### src/rtl/adc_spi_sampler_if.sv
// Sampler bundle: enable input, ADC serial pins, sample output and status flags.
interface adc_spi_sampler_if #(
  parameter int unsigned WIDTH = 16
) ();
  logic                    en;
  logic                    adc_miso;
  logic                    adc_cs_n;
  logic                    adc_sclk;
  logic signed [WIDTH-1:0] samp;
  logic                    samp_stb;
  logic                    busy;
  logic                    ovr;

  // Sampler side: drives the ADC pins and the sample/status outputs.
  modport master (
    input  en, adc_miso,
    output adc_cs_n, adc_sclk, samp, samp_stb, busy, ovr
  );

  // Environment side: supplies enable and ADC data, consumes samples.
  modport slave (
    output en, adc_miso,
    input  adc_cs_n, adc_sclk, samp, samp_stb, busy, ovr
  );
endinterface

### src/rtl/adc_spi_sampler.sv
// Periodic serial-ADC reader: tick -> conversion wait -> MSB-first shift -> signed sample strobe.
module adc_spi_sampler #(
  parameter int unsigned WIDTH      = 16,
  parameter int unsigned CLK_DIV    = 4,
  parameter int unsigned CONV_CYC   = 100,
  parameter int unsigned SAMP_DIV   = 1000,
  parameter bit          OFFSET_BIN = 1'b1
) (
  input logic               clk,
  input logic               nrst,
  adc_spi_sampler_if.master bus
);

  localparam int unsigned PerW   = (SAMP_DIV > 1) ? $clog2(SAMP_DIV) : 1;
  localparam int unsigned DivTop = (CONV_CYC > CLK_DIV) ? CONV_CYC : CLK_DIV;
  localparam int unsigned DivW   = (DivTop > 1) ? $clog2(DivTop) : 1;
  localparam int unsigned BitW   = (WIDTH > 1) ? $clog2(WIDTH) : 1;

  localparam logic [PerW-1:0] PerMax  = PerW'(SAMP_DIV - 1);
  localparam logic [DivW-1:0] ConvMax = DivW'(CONV_CYC - 1);
  localparam logic [DivW-1:0] HalfMax = DivW'(CLK_DIV - 1);
  localparam logic [BitW-1:0] BitMax  = BitW'(WIDTH - 1);

  typedef enum logic [1:0] {StIdle, StConv, StShift, StDone} state_e;

  state_e             state_q, state_d;
  logic [PerW-1:0]    per_q, per_d;
  logic               en_q;
  logic               tick;
  logic [DivW-1:0]    div_q, div_d;
  logic [BitW-1:0]    bit_q, bit_d;
  logic               sclk_q, sclk_d;
  logic               cs_n_q, cs_n_d;
  logic [WIDTH-1:0]   shift_q, shift_d;
  logic [WIDTH-1:0]   samp_q, samp_d;
  logic [WIDTH-1:0]   conv;
  logic               stb_q, stb_d;
  logic               busy_q, busy_d;
  logic               ovr_q, ovr_d;

  // Period counter: parked at zero while disabled; en_q delays the start by one cycle so the
  // first tick lands SAMP_DIV cycles after en rises.
  always_comb begin
    per_d = per_q;
    if (!bus.en || !en_q) begin
      per_d = '0;
    end else if (per_q == PerMax) begin
      per_d = '0;
    end else begin
      per_d = per_q + 1'b1;
    end
  end

  // Raw en gates the tick so a tick coinciding with en falling is ignored.
  assign tick = bus.en && en_q && (per_q == PerMax);

  // Offset-binary codes become two's complement by flipping the sign bit.
  always_comb begin
    conv = shift_q;
    if (OFFSET_BIN) begin
      conv[WIDTH-1] = ~shift_q[WIDTH-1];
    end
  end

  // Frame sequencer: next state plus next value of every registered output.
  always_comb begin
    state_d = state_q;
    div_d   = div_q;
    bit_d   = bit_q;
    sclk_d  = 1'b0;
    cs_n_d  = 1'b1;
    shift_d = shift_q;
    samp_d  = samp_q;
    stb_d   = 1'b0;
    ovr_d   = ovr_q;
    unique case (state_q)
      StIdle: begin
        if (tick) begin
          state_d = StConv;
          div_d   = '0;
          cs_n_d  = 1'b0;
        end
      end
      StConv: begin
        cs_n_d = 1'b0;
        if (div_q == ConvMax) begin
          state_d = StShift;
          div_d   = '0;
          bit_d   = '0;
        end else begin
          div_d = div_q + 1'b1;
        end
      end
      StShift: begin
        cs_n_d = 1'b0;
        sclk_d = sclk_q;
        if (div_q == HalfMax) begin
          div_d  = '0;
          sclk_d = ~sclk_q;
          if (!sclk_q) begin
            // Capture on the edge that raises sclk.
            shift_d = {shift_q[WIDTH-2:0], bus.adc_miso};
          end else if (bit_q == BitMax) begin
            state_d = StDone;
            samp_d  = conv;
            stb_d   = 1'b1;
            cs_n_d  = 1'b1;
            sclk_d  = 1'b0;
          end else begin
            bit_d = bit_q + 1'b1;
          end
        end else begin
          div_d = div_q + 1'b1;
        end
      end
      StDone: begin
        state_d = StIdle;
      end
      default: begin
        state_d = StIdle;
      end
    endcase
    // A tick is never queued; landing while a frame is in flight only flags overrun.
    if (tick && (state_q != StIdle)) begin
      ovr_d = 1'b1;
    end
    if (!bus.en) begin
      ovr_d = 1'b0;
    end
  end

  assign busy_d = (state_d != StIdle);

  // Period counter and enable delay registers.
  always_ff @(posedge clk or negedge nrst) begin
    if (!nrst) begin
      per_q <= '0;
      en_q  <= 1'b0;
    end else begin
      per_q <= per_d;
      en_q  <= bus.en;
    end
  end

  // Frame state and registered outputs; reset aborts any frame in flight.
  always_ff @(posedge clk or negedge nrst) begin
    if (!nrst) begin
      state_q <= StIdle;
      div_q   <= '0;
      bit_q   <= '0;
      sclk_q  <= 1'b0;
      cs_n_q  <= 1'b1;
      shift_q <= '0;
      samp_q  <= '0;
      stb_q   <= 1'b0;
      busy_q  <= 1'b0;
      ovr_q   <= 1'b0;
    end else begin
      state_q <= state_d;
      div_q   <= div_d;
      bit_q   <= bit_d;
      sclk_q  <= sclk_d;
      cs_n_q  <= cs_n_d;
      shift_q <= shift_d;
      samp_q  <= samp_d;
      stb_q   <= stb_d;
      busy_q  <= busy_d;
      ovr_q   <= ovr_d;
    end
  end

  assign bus.adc_cs_n = cs_n_q;
  assign bus.adc_sclk = sclk_q;
  assign bus.samp     = samp_q;
  assign bus.samp_stb = stb_q;
  assign bus.busy     = busy_q;
  assign bus.ovr      = ovr_q;

endmodule
### src/flat_wrapper.sv
// flat-port wrapper written by rule: the top's interface ports become plain ports
module adc_spi_sampler_flat 
#(
  parameter int unsigned WIDTH      = 16,
  parameter int unsigned CLK_DIV    = 4,
  parameter int unsigned CONV_CYC   = 100,
  parameter int unsigned SAMP_DIV   = 1000,
  parameter bit          OFFSET_BIN = 1'b1
)
  (clk, nrst, bus_en, bus_adc_miso, bus_adc_cs_n, bus_adc_sclk, bus_samp, bus_samp_stb, bus_busy, bus_ovr);
  adc_spi_sampler_if #(.WIDTH(WIDTH)) bus_i ();
  input logic clk;
  input logic nrst;
  input wire logic [$bits(bus_i.en)-1:0] bus_en;
  input wire logic [$bits(bus_i.adc_miso)-1:0] bus_adc_miso;
  output wire logic [$bits(bus_i.adc_cs_n)-1:0] bus_adc_cs_n;
  output wire logic [$bits(bus_i.adc_sclk)-1:0] bus_adc_sclk;
  output wire logic [$bits(bus_i.samp)-1:0] bus_samp;
  output wire logic [$bits(bus_i.samp_stb)-1:0] bus_samp_stb;
  output wire logic [$bits(bus_i.busy)-1:0] bus_busy;
  output wire logic [$bits(bus_i.ovr)-1:0] bus_ovr;
  assign bus_i.en = bus_en;
  assign bus_i.adc_miso = bus_adc_miso;
  assign bus_adc_cs_n = bus_i.adc_cs_n;
  assign bus_adc_sclk = bus_i.adc_sclk;
  assign bus_samp = bus_i.samp;
  assign bus_samp_stb = bus_i.samp_stb;
  assign bus_busy = bus_i.busy;
  assign bus_ovr = bus_i.ovr;
  adc_spi_sampler #(.WIDTH(WIDTH), .CLK_DIV(CLK_DIV), .CONV_CYC(CONV_CYC), .SAMP_DIV(SAMP_DIV), .OFFSET_BIN(OFFSET_BIN)) u_core (.clk(clk), .nrst(nrst), .bus(bus_i));
endmodule
### config.mk
export PLATFORM = asap7
export DESIGN_NAME = adc_spi_sampler_flat
export DESIGN_NICKNAME = d
export VERILOG_FILES = /design/src/rtl/adc_spi_sampler_if.sv /design/src/rtl/adc_spi_sampler.sv /design/src/flat_wrapper.sv
export SDC_FILE = /design/constraint.sdc
export NUM_CORES = 1
export LEC_CHECK = 0
export BUFFER_PORTS_ARGS = -buffer_cell BUFx3_ASAP7_75t_R
export CAP_MARGIN = 20
export CORE_MARGIN = 2.5
export CORE_UTILIZATION = 60
export CORNER = BC
export DETAILED_ROUTE_END_ITERATION = 16
export HOLD_SLACK_MARGIN = 2.0
export PLACE_DENSITY = 0.81
export SKIP_LAST_GASP = 1
export SLEW_MARGIN = 20
export SYNTH_ARGS = -nofsm -noshare
export SYNTH_HDL_FRONTEND = slang
export SYNTH_SLANG_ARGS = --single-unit
### constraint.sdc
# times in ps, capacitances in fF
create_clock -name clk -period 210 [get_ports clk]
set_input_delay 10.5 -clock clk [delete_from_list [all_inputs] [get_ports clk]]
set_output_delay 10.5 -clock clk [all_outputs]
set_load 0.5 [all_outputs]
==> impl_metrics.yaml, run 1 <==
drt:
  drc_errors: 0
  m2Wirelength_microns: 264
  totalWireLength_microns: 715
  wl_m3_microns: 367
  wire_per_inst_microns: 1.58
  m4_length_microns: 64
  viasPerCell: 6.12
  antenna_left: 0
  via_count: 2773
  firstDrtPassIters: 2
  drt_iter0_markers: 84
layout:
  final_area_sq_um: 52.0
  area_growth_pct: 22.7
  nets: 393
  antenna_cells: 0
  drive_above_1_share_pct: 35.1
worst_setup_path:
  crit_buf_inv: 1
  crit_required_ps: 251
  startpoint_type: "flip-flop"
  endpoint_kind: "flip-flop"
  worstPathArrival_ps: 240
  cpMaxStageDelayCell: "DFFASRHQNx1"
  r2r-end: "u_core.div_q[4]$_DFFE_PN0P_"
  crit_path_cell_trace: "BUFx3 > OR2x2 > OR5x1 > AO22x2 > AND5x1 > AO21x2"
  reg2reg_depth: 6
  path_class: "flip-flop to flip-flop"
  crit_fanout: 7
  slowest_delay_ps: 45
  reg2reg_from: "u_core.div_q[5]$_DFFE_PN0P_"
  cp_top_family: "simple AND/OR/NAND/NOR gates"
  r2r_slack_ps: 11
yosys:
  yosysSeqAreaShare_pct: 54.6
  yosysUniqueCellTypes: 37
  ys_seq_elements: 61
  synth_flop_cell: "DFFASRHQNx1"
  yosysTopAreaCell: "DFFASRHQNx1"
  yosys.cell_count.top_type: "DFFASRHQNx1"
  synth_area_sq_um: 42.4
  avgSynthCellArea_sq_um: 0.155
  syn_inst: 274
  synth_top_area_share_pct: 54.6
  synthTopCellsByArea: "DFFASRHQNx1 (55%), OA21x2 (5.3%), NAND2x1 (5.2%)"
  ys_warn_count: 1
  synthArstFlopShare_pct: 100
  synth_commonest_cells: "DFFASRHQNx1 (61), INVx1 (37), NAND2x1 (25), AND2x2 (23), OA21x2 (22)"
power:
  irDropWorstVdd_mv: 3.55
  power_w: 0.000601
  p_leak_nw: 27.5
  powerDensity_mw_per_mm2: 11600
clocking:
  cts-hold-fix-buffers: 13
  cts_buffer_depth: 2
  cts-root-buf: "BUFx2"
  cts_made_buffers: 9
  postCtsSetupBuffers: 0
  clock_latency_ps: 45
  cts_sinks: 61
  htreeDepth: 3
  ctsResizeCount: 0
  clk_pin_slew_ps: 23
  cts_tree: "built"
placed_design:
  routabilityCongestion: 0.517
  io_buffers: 24
  dp_slack_ps: 18.1
  placed_cell_area_sq_um: 49.4
  dpl.hpwl_microns: 521
die:
  die_w_microns: 13.4
  die_area_sq_um: 180
  initial_core_util_pct: 62.9
  ioPinCount: 25
  core_area_sq_um: 67.4
  die_h_microns: 13.4
  rows: 30
timing:
  setup_viol: 0
  fin_crit_ps: 199
  tns_ps: 0
  skew_ps: 4.01
  rsz0062_at_grt: "no"
  slew_headroom_pct: 53.5
  fin_crit_sh_pct: 94.7
  fmax_mhz: 5030
  worst_pin_slew_ps: 149
  finalHoldViolations: 0
  fin_ws_ps: 11.1
  finalMaxSlewViolations: 0
status:
  status: "completed"
run:
  cap_violations: 0
grt:
  grt_max_degree: 45
  gr-total-overflow: 0
  grt_first_pass_wirelength_microns: 1190
  grt_pass1_vias: 2561
  grt_usage_pct: 5.06
hold_path:
  hp-class: "input pin to asynchronous set/reset pin"
==> cell families (layout without fill, tap and decap cells) <==
group                  after synthesis  count (layout)  synth area share, %
AND/OR/NAND/NOR                     97              97                 21.1
other                                1              61                0.103
AO/OA/AOI/OAI                       63              63                 16.2
buffers and inverters               47             106                 6.06
flip-flops                          61              61                 54.6
XOR/XNOR                             5               5                 1.89
==> worst register-to-register path: stages (launching register included) <==
cell         delay (ps)
DFFASRHQNx1          45
BUFx3                20
OR2x2                18
OR5x1                41
AO22x2               31
AND5x1               23
AO21x2               18
==> worst max path at each step <==
stage | startpoint | endpoint | slack (ps) | cells after the start
2_1_floorplan | u_core.per_q[0]$_DFF_PN0_ | u_core.per_q[9]$_DFF_PN0_ | 14 | 5
3_3_place_gp | u_core.div_q[5]$_DFFE_PN0P_ | u_core.div_q[4]$_DFFE_PN0P_ | 19 | 6
3_5_place_dp | u_core.div_q[5]$_DFFE_PN0P_ | u_core.div_q[4]$_DFFE_PN0P_ | 18 | 6
4_1_cts | u_core.div_q[5]$_DFFE_PN0P_ | u_core.div_q[4]$_DFFE_PN0P_ | 14 | 6
5_1_grt | u_core.div_q[1]$_DFFE_PN0P_ | u_core.shift_q[10]$_DFFE_PN0P_ | 8 | 6
6_report | u_core.div_q[5]$_DFFE_PN0P_ | u_core.div_q[4]$_DFFE_PN0P_ | 11 | 6
==> sequential cells by signal (all words and copies together) (netlist names), 2 cells and up <==
register         cells
u_core.bit_q         4
u_core.bus.samp     16
u_core.div_q         7
u_core.per_q        10
u_core.shift_q      16
u_core.state_q       2
==> power by group <==
part,switching (W),total [W],internal [W]
registers,0.000000787,0.000243,0.000242
logic,0.0000239,0.0000325,0.00000860
clock network,0.000157,0.000326,0.000169
total,0.000182,0.000601,0.000419
==> metal layers <==
layer  vias to the layer above  GRT usage, %
M5                           2          1.55
M6                           0             0
M7                           -             0
M1                        1071             -
M2                        1537          11.4
M3                         140          10.2
M4                          23          1.44
==> placed cells by master (no fill, tap or decap), drive strengths merged, types with 2 or more instances in the layout <==
cell / n
AND4: 4
TIEHI: 61
OR5: 4
OR4: 4
INV: 40
XOR2: 3
NAND2: 25
AND3: 14
DFFASRHQN: 61
OR2: 11
BUF: 66
OAI21: 5
AO22: 2
OA21: 22
AO21: 12
OR3: 7
AOI21: 17
NOR2: 2
AND2: 23
XNOR2: 2
==> stage by stage <==
stage / util (%) / hold slack (ps) / cells
floorplan: - / -15.3 / 334
global placement: 73.3 / 14.3 / 425
detailed placement: 73.3 / 14.2 / 425
CTS: 77.2 / 11.6 / 453
global route: 77.2 / 11.4 / 453
finish: 77.2 / 12.3 / 453
==> layout make-up <==
cell class,count,area [sq um]
Sequential cell,61,23.1
Multi-Input combinational cell,165,16.6
Fill cell,328,15.4
Timing Repair Buffer,53,4.51
Tie cell,61,2.67
Tap cell,60,1.75
Inverter,38,1.68
Clock buffer,13,1.47
Clock inverter,2,0.160
Note: power is estimated with default switching activity, not from simulation.
==> run 2, diff against run 1 <==
Settings changed: GPL_TIMING_DRIVEN set to 0, MAX_ROUTING_LAYER set to M5.
==> run 2 against run 1 <==
  * Critical path depth is the same
  * Combinational power shrank 2%
  * Global-route usage grew 1.5 points
  * Critical path type unchanged
  * Register-to-register slack lost 4 ps
==> impl_metrics.yaml, run 2 (same netlist as run 1, synthesis figures left out) <==
timing:
  finalHoldViolations: 0
  rsz0062_at_grt: "no"
  finalMaxSlewViolations: 0
  fin_ws_ps: 6.77
  fin_crit_ps: 203
  skew_ps: 3.86
  worst_pin_slew_ps: 112
  tns_ps: 0
  setup_viol: 0
  slew_headroom_pct: 65.0
  fmax_mhz: 4920
  fin_crit_sh_pct: 96.8
drt:
  top_layer: "M5"
  m2Wirelength_microns: 270
  antenna_left: 0
  viasPerCell: 6.14
  via_count: 2800
  firstDrtPassIters: 4
  m4_length_microns: 56
  drc_errors: 0
  totalWireLength_microns: 710
  drt_iter0_markers: 96
  wire_per_inst_microns: 1.56
  wl_m3_microns: 365
die:
  initial_core_util_pct: 62.9
  die_area_sq_um: 180
  die_h_microns: 13.4
  rows: 30
  ioPinCount: 25
  die_w_microns: 13.4
  core_area_sq_um: 67.4
placed_design:
  dpl.hpwl_microns: 490
  place_inst: 418
  routabilityCongestion: 0.562
  io_buffers: 24
  dp_slack_ps: 1.25
worst_setup_path:
  r2r-end: "u_core.div_q[4]$_DFFE_PN0P_"
  path_class: "flip-flop to flip-flop"
  reg2reg_from: "u_core.div_q[1]$_DFFE_PN0P_"
  crit_required_ps: 253
  reg2reg_depth: 6
  r2r_slack_ps: 7
  startpoint: "u_core.div_q[1]$_DFFE_PN0P_"
  startpoint_type: "flip-flop"
  crit_fanout: 7
  worstPathArrival_ps: 246
  endpoint_kind: "flip-flop"
grt:
  grt_max_degree: 36
  gr-total-overflow: 0
  grt_pass1_vias: 2626
  grt_usage_pct: 6.55
  grt_first_pass_wirelength_microns: 1190
hold_path:
  whs_path_depth: 5
  hold_end: "u_core.en_q$_DFF_PN0_"
  holdCritStartpoint: "bus_en"
  hp-class: "input pin to flip-flop"
layout:
  drive_above_1_share_pct: 35.9
  nets: 396
  antenna_cells: 0
  fillers: 334
  finish.utilization_pct: 77.8
  area_growth_pct: 23.8
  finalNonFillerCells: 456
  final_cell_mix: "DFFASRHQNx1 (61), TIEHIx1 (61), INVx1 (37), BUFx3 (37), NAND2x1 (25)"
power:
  powerDensity_mw_per_mm2: 11500
  power_w: 0.000603
  p_leak_nw: 28.3
  irDropWorstVdd_mv: 3.06
clocking:
  clock_latency_ps: 45
  htreeDepth: 3
  cts_buffer_depth: 2
  cts_made_buffers: 9
  cts_tree: "built"
  cts-root-buf: "BUFx2"
  cts_sinks: 61
  clk_pin_slew_ps: 21
status:
  status: "completed"
run:
  cap_violations: 0
[run 2: stage by stage]
step           hold WS [ps]  instance area [sq um]
2_1_floorplan         -15.3                   45.0
5_1_grt                11.7                   52.4
3_3_place_gp           14.2                   48.8
6_report               13.7                   52.4
4_1_cts                4.10                   51.6
3_5_place_dp           14.2                   48.8
[run 2: critical path, cell delays in order (launching register included)]
cell	delay, ps
DFFASRHQNx1	57
BUFx3	21
OR2x2	18
OR5x1	36
AO22x2	27
AND5x1	22
AO21x2	18
[run 2: how the worst max path moves through the flow]
stage                                      end  slack (ps)
2_1_floorplan        u_core.per_q[9]$_DFF_PN0_          14
3_3_place_gp       u_core.state_q[0]$_DFF_PN0_           2
5_1_grt         u_core.bus.samp[0]$_DFFE_PN0P_           2
3_5_place_dp       u_core.state_q[0]$_DFF_PN0_           1
4_1_cts        u_core.bus.samp[14]$_DFFE_PN0P_         0.8
6_report           u_core.div_q[4]$_DFFE_PN0P_           7
[run 2: final cells by class]
cell class / instances / area, sq um / share of cell area, %
flip-flops and latches: 61 / 23.1 / 44.1
multi-input cells: 165 / 16.7 / 31.8
repair buffers: 47 / 3.99 / 7.62
tie cells: 61 / 2.67 / 5.09
well taps: 60 / 1.75 / 3.34
inverters: 38 / 1.69 / 3.23
clock buffers: 13 / 1.47 / 2.81
plain buffers: 9 / 0.889 / 1.70
clock inverters: 2 / 0.160 / 0.306
[run 2: per-layer routing]
layer / vias to the layer above / track usage [%]
M7: - / -
M6: 0 / -
M5: 0 / 1.58
M4: 22 / 1.61
M3: 144 / 10.2
M2: 1557 / 11.0
M1: 1077 / -
[run 2: what timing repair did]
action / 4_1_cts / 5_1_grt
cloned: 0 / 0
setup endpoints to repair: 9 / 18
resized for setup: 0 / 2
pin swaps: 0 / 2
setup buffers: 3 / 8
hold endpoints to repair: 69 / 3
hold buffers: 11 / 1
[run 2: power by group]
part           switching, W  internal, W  total (W)
Clock              0.000160     0.000169   0.000329
Combinational     0.0000234   0.00000830  0.0000317
Sequential       0.00000102     0.000242   0.000243
==> run 3, diff against run 2 <==
Settings changed: CORE_UTILIZATION 60 to 54, PLACE_DENSITY 0.81 to 0.78.
Clock period 210 ps to 165 ps, I/O delays scaled along.
==> run 3 against run 2 <==
  * The flow now finishes with violations (setup timing)
  * Clock power is 26% higher
  * Total power increased by 27%
  * Register-to-register slack worse by 30 ps
  * Fmax is 8.2% higher
==> impl_metrics.yaml, run 3 (same netlist as run 1, synthesis figures left out) <==
timing:
  holdWs_ps: 9.85
  fmax_mhz: 5320
  rsz0062_at_grt: "yes"
  fin_crit_sh_pct: 114
  tns_ps: -864
  fin_crit_ps: 188
  finalHoldViolations: 0
  skew_ps: 3.62
  fin_ws_ps: -22.8
  slew_headroom_pct: 52.6
  worst_pin_slew_ps: 152
  setup_viol: 52
  finalMaxSlewViolations: 0
worst_setup_path:
  crit_path_cell_trace: "BUFx3 > NOR2x2 > BUFx3 > AND3x4 > AND3x4 > BUFx12f > AND2x4 > AOI21x1"
  startpoint: "u_core.div_q[1]$_DFFE_PN0P_"
  crit_buf_inv: 3
  slowest_delay_ps: 46
  crit_required_ps: 197
  path_class: "flip-flop to flip-flop"
  startpoint_type: "flip-flop"
  crit_fanout: 10
  endpoint_kind: "flip-flop"
  worstPathArrival_ps: 220
  cpMaxStageDelayCell: "DFFASRHQNx1"
  cp_top_family: "simple AND/OR/NAND/NOR gates"
  reg2reg_from: "u_core.div_q[1]$_DFFE_PN0P_"
clocking:
  clock_latency_ps: 45
  cts_buffer_depth: 2
  cts-root-buf: "BUFx2"
  htreeDepth: 3
  cts_tree: "built"
  cts_made_buffers: 9
  cts_sinks: 61
  clk_pin_slew_ps: 23
grt:
  grt_max_degree: 47
  gr-total-overflow: 0
  grt_pass1_vias: 2737
  grt_first_pass_wirelength_microns: 1330
  grt_usage_pct: 6.73
die:
  core_area_sq_um: 76.0
  die_h_microns: 13.9
  die_w_microns: 13.9
  ioPinCount: 25
  initial_core_util_pct: 55.7
  rows: 32
  die_area_sq_um: 192
power:
  powerDensity_mw_per_mm2: 13000
  p_leak_nw: 38.6
  irDropWorstVdd_mv: 3.76
drt:
  m2Wirelength_microns: 324
  totalWireLength_microns: 854
  drt_iter0_markers: 119
  firstDrtPassIters: 4
  wl_m3_microns: 415
  viasPerCell: 6.20
  wire_per_inst_microns: 1.68
  m4_length_microns: 89
  drc_errors: 0
  via_count: 3145
  antenna_left: 0
layout:
  final_common_cell: "BUFx3"
  nets: 442
  finalNonFillerCells: 507
  antenna_cells: 0
  final_cell_mix: "BUFx3 (73), DFFASRHQNx1 (61), TIEHIx1 (61)"
  area_growth_pct: 38.9
  final_area_sq_um: 58.8
  drive_above_1_share_pct: 43.6
placed_design:
  routabilityCongestion: 0.613
  place_inst: 422
  placed_cell_area_sq_um: 50.3
  io_buffers: 24
  dpl.hpwl_microns: 510
run:
  cap_violations: 0
status:
  violations: "setup timing"
  status: "complete, but fails checks"
hold_path:
  holdCritStartpoint: "bus_adc_miso"
  hp-class: "input pin to flip-flop"
-- run 3: cell count changes in the layout (fill, tap and decap cells not counted), moves of 2 or more --
cell / before / now
BUFx6f: 3 / 14
BUFx3: 37 / 73
AND2x4: 0 / 16
AND3x4: 0 / 2
BUFx12f: 0 / 2
AND2x2: 23 / 7
-- run 3: cell type report --
cell class | count | area [sq um]
flip-flops and latches | 61 | 23.1
repair buffers | 93 | 8.49
well taps | 64 | 1.87
clock buffers | 14 | 1.49
tie cells | 61 | 2.67
clock inverters | 2 | 0.160
fillers | 342 | 17.2
plain buffers | 9 | 1.41
inverters | 38 | 1.71
multi-input cells | 165 | 17.9
-- run 3: final timing paths --
| path | end | slack (ps) | depth (start not counted) |
|---|---|---|---|
| hold reg to reg | u_core.shift_q[15]$_DFFE_PN0P_ | 39 | 1 |
| min in group asynchronous | u_core.bus.samp[6]$_DFFE_PN0P_ | 12 | 5 |
| setup / recovery | u_core.shift_q[11]$_DFFE_PN0P_ | -23 | 8 |
| hold / removal | u_core.shift_q[0]$_DFFE_PN0P_ | 10 | 5 |
| setup reg to reg | u_core.shift_q[11]$_DFFE_PN0P_ | -23 | 8 |
| max in group asynchronous | u_core.shift_q[3]$_DFFE_PN0P_ | 99 | 5 |
-- run 3: what timing repair did --
action	CTS	global route
pin swaps	10	19
setup endpoints to repair	55	55
hold buffers	12	0
cloned	2	1
resized for setup	16	11
hold endpoints to repair	69	0
setup buffers	35	21
-- run 3: worst register-to-register path: cells and delay by family, from the launching register on --
family                 cells  stage delay [ps]
AOI/OAI and AO/OA          1                8
and+or+nand+nor            4               71
buffers and inverters      3               50
DFF                        1               46
-- run 3: metal layers --
layer,share of wire (%),vias up,GRT usage (%)
M2,38,1749,11.7
M6,0,0,-
M3,49,202,9.81
M4,10,24,2.07
M5,2.8,0,1.72
M1,-,1170,-
M7,0,-,-
-- run 3: power breakdown --
part / leakage (nW) / switching [W] / internal [W]
Combinational: 31.3 / 0.0000305 / 0.0000114
Clock: 1.23 / 0.000206 / 0.000208
Sequential: 6.14 / 0.00000139 / 0.000308
Total: 38.6 / 0.000238 / 0.000527
-- run 3: per-stage QoR --
stage               worst slack, ps  power, W  util (%)
floorplan                     -27.3  0.000338         -
global placement              -39.0  0.000351      66.1
detailed placement            -40.8  0.000352      66.1
CTS                           -24.4  0.000759      74.6
global route                  -27.8  0.000789      77.3
finish                        -22.8  0.000765      77.3
